<file path="config.mk">
export PLATFORM = ihp-sg13g2
export DESIGN_NAME = rnd_stc_vec
export DESIGN_NICKNAME = d
export VERILOG_FILES = /design/src/rtl/rnd_stc_vec.sv
export SDC_FILE = /design/constraint.sdc
export NUM_CORES = 1
export LEC_CHECK = 0
export ABC_AREA = 1
export BUFFER_PORTS_ARGS = -buffer_cell sg13g2_buf_2
export CAP_MARGIN = 10
export CORE_MARGIN = 25
export CORE_UTILIZATION = 36
export DETAILED_ROUTE_END_ITERATION = 8
export GPL_ROUTABILITY_DRIVEN = 0
export RECOVER_POWER = 25
export SETUP_SLACK_MARGIN = 0.5
export SLEW_MARGIN = 5
export SYNTH_ARGS = -nofsm -noshare
export SYNTH_HDL_FRONTEND = slang
export SYNTH_SLANG_ARGS = --single-unit
</file>
<file path="constraint.sdc">
create_clock -name i_clk -period 1.4 [get_ports i_clk]
set_clock_uncertainty 0.1 [all_clocks]
set_input_delay 0 -clock i_clk [delete_from_list [all_inputs] [get_ports i_clk]]
set_output_delay 0 -clock i_clk [all_outputs]
set_load 0.005 [all_outputs]
</file>
<file path="src/rtl/rnd_stc_vec.sv">
// Vector mantissa rounder: LANES independent lanes, each truncating, rounding half-up,
// rounding nearest-even or stochastically rounding with a per-lane LFSR, behind one register stage.
module rnd_stc_vec #(
  parameter int LANES   = 4,
  parameter int WIDTH_I = 24,
  parameter int WIDTH_O = 4,
  parameter int NOISE_W = 6,
  parameter int SAT     = 1
) (
  input  logic                       i_clk,
  input  logic                       i_rst,
  input  logic                       i_valid,
  output logic                       o_ready,
  input  logic [LANES*WIDTH_I-1:0]   i_num,
  input  logic [1:0]                 i_mode,
  input  logic                       i_seed_vld,
  input  logic [NOISE_W-1:0]         i_seed,
  output logic                       o_valid,
  input  logic                       i_ready,
  output logic [LANES*WIDTH_O-1:0]   o_man,
  output logic [LANES-1:0]           o_ofl
);

  localparam int KW = WIDTH_O + NOISE_W;
  localparam int SW = KW + 1;
  localparam logic [NOISE_W-1:0] ONE     = NOISE_W'(1);
  localparam logic [NOISE_W-1:0] HALF    = {1'b1, {(NOISE_W-1){1'b0}}};
  localparam logic [NOISE_W-1:0] HALF_M1 = {1'b0, {(NOISE_W-1){1'b1}}};

  if (!(NOISE_W == 4 || NOISE_W == 6 || NOISE_W == 8) || LANES < 1 || WIDTH_O < 1) begin : g_bad_params
    $error("rnd_stc_vec: illegal parameters (NOISE_W must be 4/6/8, LANES>=1, WIDTH_O>=1)");
  end

  // Handshake: a beat is accepted on i_valid & o_ready; the output beat is consumed on
  // o_valid & i_ready. o_ready is high whenever the output register is empty or draining.
  logic                     valid_q;
  logic [LANES*WIDTH_O-1:0] man_q;
  logic [LANES-1:0]         ofl_q;
  logic [LANES*WIDTH_O-1:0] man_d;
  logic [LANES-1:0]         ofl_d;
  logic                     accept;
  logic [NOISE_W-1:0]       seed_base;

  assign o_ready   = !valid_q | i_ready;
  assign accept    = i_valid & o_ready;
  assign seed_base = (i_seed == '0) ? ONE : i_seed;

  for (genvar l = 0; l < LANES; l++) begin : g_lane
    localparam int ROT = l % NOISE_W;
    localparam logic [NOISE_W-1:0] RST_SEED = ONE << ROT;

    logic [KW-1:0]      kept;
    logic [NOISE_W-1:0] lfsr_q;
    logic [NOISE_W-1:0] lfsr_d;
    logic [NOISE_W-1:0] seed_rot;
    logic [NOISE_W-1:0] addend;
    logic [SW-1:0]      sum;
    logic [WIDTH_O-1:0] res;
    logic               fb;

    if (WIDTH_I >= KW) begin : g_trim
      assign kept = i_num[l*WIDTH_I + (WIDTH_I-KW) +: KW];
      if (WIDTH_I > KW) begin : g_drop
        logic lane_unused;
        assign lane_unused = ^i_num[l*WIDTH_I +: (WIDTH_I-KW)];
      end
    end else begin : g_pad
      assign kept = {i_num[l*WIDTH_I +: WIDTH_I], {(KW-WIDTH_I){1'b0}}};
    end

    if (ROT == 0) begin : g_rot0
      assign seed_rot = seed_base;
    end else begin : g_rotn
      assign seed_rot = {seed_base[NOISE_W-1-ROT:0], seed_base[NOISE_W-1 -: ROT]};
    end

    if (NOISE_W == 8) begin : g_fb8
      assign fb = lfsr_q[7] ^ lfsr_q[5] ^ lfsr_q[4] ^ lfsr_q[3];
    end else if (NOISE_W == 6) begin : g_fb6
      assign fb = lfsr_q[5] ^ lfsr_q[4];
    end else begin : g_fb4
      assign fb = lfsr_q[3] ^ lfsr_q[2];
    end

    always_comb begin
      addend = '0;
      case (i_mode)
        2'b00: addend = '0;
        2'b01: addend = HALF;
        2'b10: addend = lfsr_q;
        2'b11: addend = HALF_M1 + {{(NOISE_W-1){1'b0}}, kept[NOISE_W]};
        default: addend = '0;
      endcase
    end

    assign sum = {1'b0, kept} + SW'(addend);
    assign res = sum[KW-1 -: WIDTH_O];

    assign ofl_d[l] = sum[SW-1];
    assign man_d[l*WIDTH_O +: WIDTH_O] = ((SAT != 0) && sum[SW-1]) ? {WIDTH_O{1'b1}} : res;

    // A seed load wins over the per-beat advance; the beat itself uses the old state.
    always_comb begin
      lfsr_d = lfsr_q;
      if (i_seed_vld) begin
        lfsr_d = seed_rot;
      end else if (accept) begin
        lfsr_d = {lfsr_q[NOISE_W-2:0], fb};
      end
    end

    always_ff @(posedge i_clk or posedge i_rst) begin
      if (i_rst) begin
        lfsr_q <= RST_SEED;
      end else begin
        lfsr_q <= lfsr_d;
      end
    end
  end

  always_ff @(posedge i_clk or posedge i_rst) begin
    if (i_rst) begin
      valid_q <= 1'b0;
      man_q   <= '0;
      ofl_q   <= '0;
    end else if (accept) begin
      valid_q <= 1'b1;
      man_q   <= man_d;
      ofl_q   <= ofl_d;
    end else if (i_ready) begin
      valid_q <= 1'b0;
    end
  end

  assign o_valid = valid_q;
  assign o_man   = man_q;
  assign o_ofl   = ofl_q;

endmodule

</file>
* After elaboration in Yosys (flattened, before gate mapping)
Index checks and enable logic that the tools add are counted.
** Word-level totals
- Register bits :: 45
- Bits of input ports :: 109
- Logic and storage cells :: 48
** Operators by class
- Add/sub/neg operators :: 8
- Equal/unequal tests :: 3
- Multiplexer cells :: 19
- Bitwise logic cells :: 6
- Reductions and logical operators :: 5
** Operators by type and width (count)
- 6-bit case mux with 4 select lines :: 4
- 6-bit two-way mux :: 9
- 10-bit by 6-bit adder with 11-bit output :: 4
- 5-bit by 1-bit adder with 6-bit output, first input constant :: 4
- 4-bit two-way mux :: 4
- 6-bit logical NOT :: 1
- 2-bit == test, second input constant :: 2
- 2-bit nonzero test :: 2
- 1-bit XOR :: 4
- 2-bit by 1-bit == test with 1-bit output, second input constant :: 1
- 2-bit logical NOT :: 1
- 1-bit two-way mux :: 2
- 1-bit AND :: 1
- 1-bit logical NOT :: 1
- 1-bit bitwise OR :: 1

* Depth between registers and ports, before layout
- Depth in word-level cells :: 5
- Depth in mapped cells :: 15
- Gate-level depth less buffers :: 15

* Least setup slack after synthesis
OpenSTA, ideal clock, no wires.
- Path kind :: flip-flop to flip-flop
- Start :: register g_lane[3].lfsr_q[4]
- End :: register man_q[12], in the netlist o_man[12]
- Setup time :: 0.117 ns
- Data arrival time :: 1.013 ns
- Required time :: 1.183 ns
- Path slack :: 0.170 ns
- Cell stages (with the launch flop) :: 14
- Buffers on the path :: 0
- Cells stage by stage :: dfrbpq_1 -> inv_1 -> nand2b_1 -> nor2b_1 -> a21oi_1 -> nand2_1 -> nand2_1 -> nand2_1 -> nand3_1 -> nor2b_1 -> nand3_1 -> nand2_1 -> nand2_1 -> nand2_1
** On the way
- Cells in the longest elaborated chain, start to end :: 3
** Ends and longest elaborated chain
- start: declaration :: RTL line 53 : logic [NOISE_W-1:0] lfsr_q;
- start signal: assignment :: RTL line 116 : lfsr_q <= lfsr_d;
- 6-bit case mux with 4 select lines :: RTL line 87 : case (i_mode)
- 10-bit by 6-bit adder with 11-bit output :: RTL line 96 : assign sum = {1'b0, kept} + SW'(addend);
- 4-bit two-way mux :: RTL line 100 : assign man_d[l*WIDTH_O +: WIDTH_O] = ((SAT != 0) && sum[SW-1]) ? {WIDTH_O{1'b1}} : res;
- end signal: assignment :: RTL line 128 : man_q <= man_d;
- end: declaration :: RTL line 37 : logic [LANES*WIDTH_O-1:0] man_q;
No other way between the ends.
A chain may end at the register's enable or synchronous reset.

* Worst setup path in the final report
- Start :: register g_lane[2].lfsr_q[4]
- End :: register man_q[10], in the netlist o_man[10]
** On the way
- Cells in the longest elaborated chain, start to end :: 3
** Ends and longest elaborated chain (RTL line)
- start: declaration :: 53
- start signal: assignment :: 116
- 6-bit case mux with 4 select lines :: 87
- 10-bit by 6-bit adder with 11-bit output :: 96
- 4-bit two-way mux :: 100
No other way between the ends.

==> impl_metrics.tcl <==
set metrics [dict create \
    finalSetupViolations 0 \
    top_layer_used "Metal5" \
    post_drt_wl_per_cell_um 23.71 \
    die_area_um2 27690 \
    wl_metal3_mm 4.936 \
    cts-buffers-inserted 9 \
    fmax_ghz 0.7185 \
    num_vias 3016 \
    ir_drop_mv 8.035 \
    internal_power_mw 2.567 \
    track_usage 0.06094 \
    drive_gt1_frac 0.3339 \
    grt_pass1_vias 2989 \
    wl_mm 13.06 \
    core_area_um2 13120 \
    yosysWarnings 1 \
    grt_max_degree 9 \
    worst_pin_slew_ns 0.2719 \
    clockPowerShare 0.174 \
    drc 0 \
    switching_share 0.2213 \
    antenna_found_initial 0 \
    drv_slew 0 \
    finalHoldViolations 0 \
    io_buffers 74 \
    die_w_um 166.4 \
    nWellTaps 0 \
    netlist_area_um2 4879 \
    clock_latency_ns 0.23 \
    drv_fanout 0 \
    path_class "reg -> reg" \
    layout_worst_path_cycle_share 0.9941 \
    fin_cells 551 \
    p_per_area_nw_per_um2 468.8 \
    placedCellCount 464 \
    start_util 0.3719 \
    nNetsFinal 655 \
    seq_area_frac_synth 0.4519 \
    regArea_um2 2223 \
    rr_worst_depth 15 \
    combPwrFrac 0.217 \
    cts_sinks 45 \
    die_y_um 166.4 \
    clkTransAtPathRegs_ns 0.05 \
    cap_violations 0 \
    placed_cell_area_um2 5757 \
    crit_path_start "g_lane[2].lfsr_q[4]" \
    diodes 0 \
    crit_end "o_man[10]" \
    dr.pass1.iters 4 \
    period_needed_ns 1.392 \
    r2r_start "g_lane[2].lfsr_q[4]" \
    grt-ovfl-total 0 \
    fillers 766 \
    syn-num-nets 475 \
    finish.instance_area_um2 7033 \
    route.metal4.wl_um 449 \
    rsz0062_at_grt "yes" \
    multi_input_area_um2 2486 \
    top_level_ports 131 \
    syn_inst 366 \
    crit_path_start_kind "flop" \
    postRouteAntennaNets 0 \
    cts_tree "done" \
    hp-class "in -> reg" \
    drt_iter0_drc 156 \
    htree_levels 3 \
    worstPathArrival_ns 1.41 \
    num_rows 30 \
    p_sw_mw 0.7295 \
    seqPwrFrac 0.609 \
    r2r-end "o_man[10]" \
    ys_seq_elements 45 \
    path_max_fanout 3 \
    ys_types 26 \
    slew_headroom 0.8916 \
    viasPerCell 5.474 \
    status "complete, no violations" \
    synth_area_per_cell_um2 13.33 \
    power_leakage_nw 426.2 \
    clk_path_buf_depth 2 \
    required_ns 1.42 \
    worst_setup_path_end_kind "flop" \
    rrSetupSlack_ns 0.008 \
    dp_hpwl_mm 9.600 \
    metal2Wirelength_mm 7.654 \
    grt_pass1_wl_mm 19.46 \
    clockRootBuffer "buf_4" \
    area_delta_synth_final_pct 44.14 \
]
==> how the worst min path moves through the flow <==
stage	cells past startpoint	from	slack (ns)	to
floorplan	1	i_ready	-0.02	o_ready
global placement	3	i_num[71]	0.1	o_man[11]
detailed placement	3	i_num[22]	0.09	o_man[3]
CTS	3	i_rst	0.003	g_lane[2].lfsr_q[5]
global route	6	i_num[44]	0.05	o_man[4]
finish	6	i_num[44]	0.05	o_man[4]
==> logic make-up after synthesis <==
family / Yosys count / synth area share
buffers and inverters: 57 / 0.07661
AND/OR/NAND/NOR: 166 / 0.2741
flip-flops: 45 / 0.4519
AO/OA/AOI/OAI: 89 / 0.1706
XOR/XNOR: 9 / 0.02678
==> cells in the final DEF, fill, tap and decap left out, types with 5 or more instances in the layout <==
cell	count
a21oi_1	21
a21oi_2	12
a22oi_1	10
buf_1	64
buf_2	83
buf_4	11
buf_8	6
dfrbpq_1	35
dfrbpq_2	10
dlygate4sd3_1	24
inv_1	40
inv_2	9
nand2_1	63
nand2_2	29
nand2b_1	10
nand3_1	12
nor2_1	19
nor2_2	16
nor2b_1	5
o21ai_1	44
xnor2_1	6
==> worst max-delay path: stages, from the launching register on <==
cell      delay [ns]
dfrbpq_2        0.21
inv_4           0.03
o21ai_1         0.15
buf_1           0.12
nand2_2         0.05
nand2_2         0.04
nor2_2          0.03
nand2_2         0.03
nand2_2         0.06
nor2_2          0.08
buf_1           0.09
nand2_2         0.06
nor2_2          0.07
nand2b_1        0.07
nand2_2         0.03
nand2_1         0.05
==> routing by layer <==
| metal | global-route usage | vias to the layer above |
|---|---|---|
| Metal5 | 0 | - |
| Metal3 | 0.08545 | 83 |
| Metal1 | - | 1574 |
| Metal4 | 0 | 3 |
| Metal2 | 0.1676 | 1356 |
==> layout make-up <==
class	count	area share
inverter	49	0.04360
clock inverter	3	0.002322
multi-input combinational	264	0.3535
timing repair buffer	177	0.2619
clock buffer	13	0.02270
sequential	45	0.3160
==> synth_stat cells <==
cell type,number,share of area
a21o_1,2,0.0052
nor2_2,4,0.0089
a21oi_1,33,0.061
or2_1,3,0.0056
a22oi_1,10,0.022
buf_16,1,0.0093
buf_4,1,0.0030
buf_1,5,0.0074
inv_2,1,0.0015
nor4_1,1,0.0022
nor2b_1,6,0.011
inv_1,48,0.054
buf_2,1,0.0019
nor2_1,31,0.046
xnor2_1,6,0.018
xor2_1,3,0.0089
dfrbpq_1,45,0.45
nand3b_1,1,0.0026
nor3_1,3,0.0056
nand3_1,12,0.022
nand2_1,83,0.12
nand2_2,9,0.020
o21ai_1,44,0.082
nand4_1,1,0.0022
nor2b_2,2,0.0052
nand2b_1,10,0.019
==> sequential cells by signal, indices dropped and copies added, names as in the netlist <==
| name | flops |
|---|---|
| o_valid | 1 |
| g_lane.lfsr_q | 24 |
| o_ofl | 4 |
| o_man | 16 |
==> through the flow <==
step / hold WS, ns / power (mW) / setup WS [ns] / TNS, ns / utilization
global placement: 0.09915 / 2.546 / 0.06311 / 0 / 0.4389
floorplan: -0.01780 / 2.315 / 0.1961 / 0 / -
detailed placement: 0.09489 / 2.564 / 0.006385 / 0 / 0.4389
global route: 0.05307 / 3.444 / -0.1051 / -0.4678 / 0.5361
finish: 0.04504 / 3.297 / 0.008277 / 0 / 0.5361
CTS: 0.003329 / 3.248 / 0.1128 / 0 / 0.5137
==> what timing repair did <==
action	CTS	global route
hold endpoints to repair	44	0
setup endpoints to repair	44	54
resized for setup	38	38
setup buffers	32	15
hold buffers	24	0
pin swaps	27	27
==> power by group through the flow <==
stage          clock (mW)  combinational [mW]  sequential (mW)
5_1_grt             0.637               0.785             2.02
2_1_floorplan           0               0.306             2.01
6_report            0.575               0.714             2.01
3_3_place_gp            0               0.527             2.02
3_5_place_dp            0               0.541             2.02
4_1_cts             0.591               0.655             2.00
(Power assumes the default switching activity.)
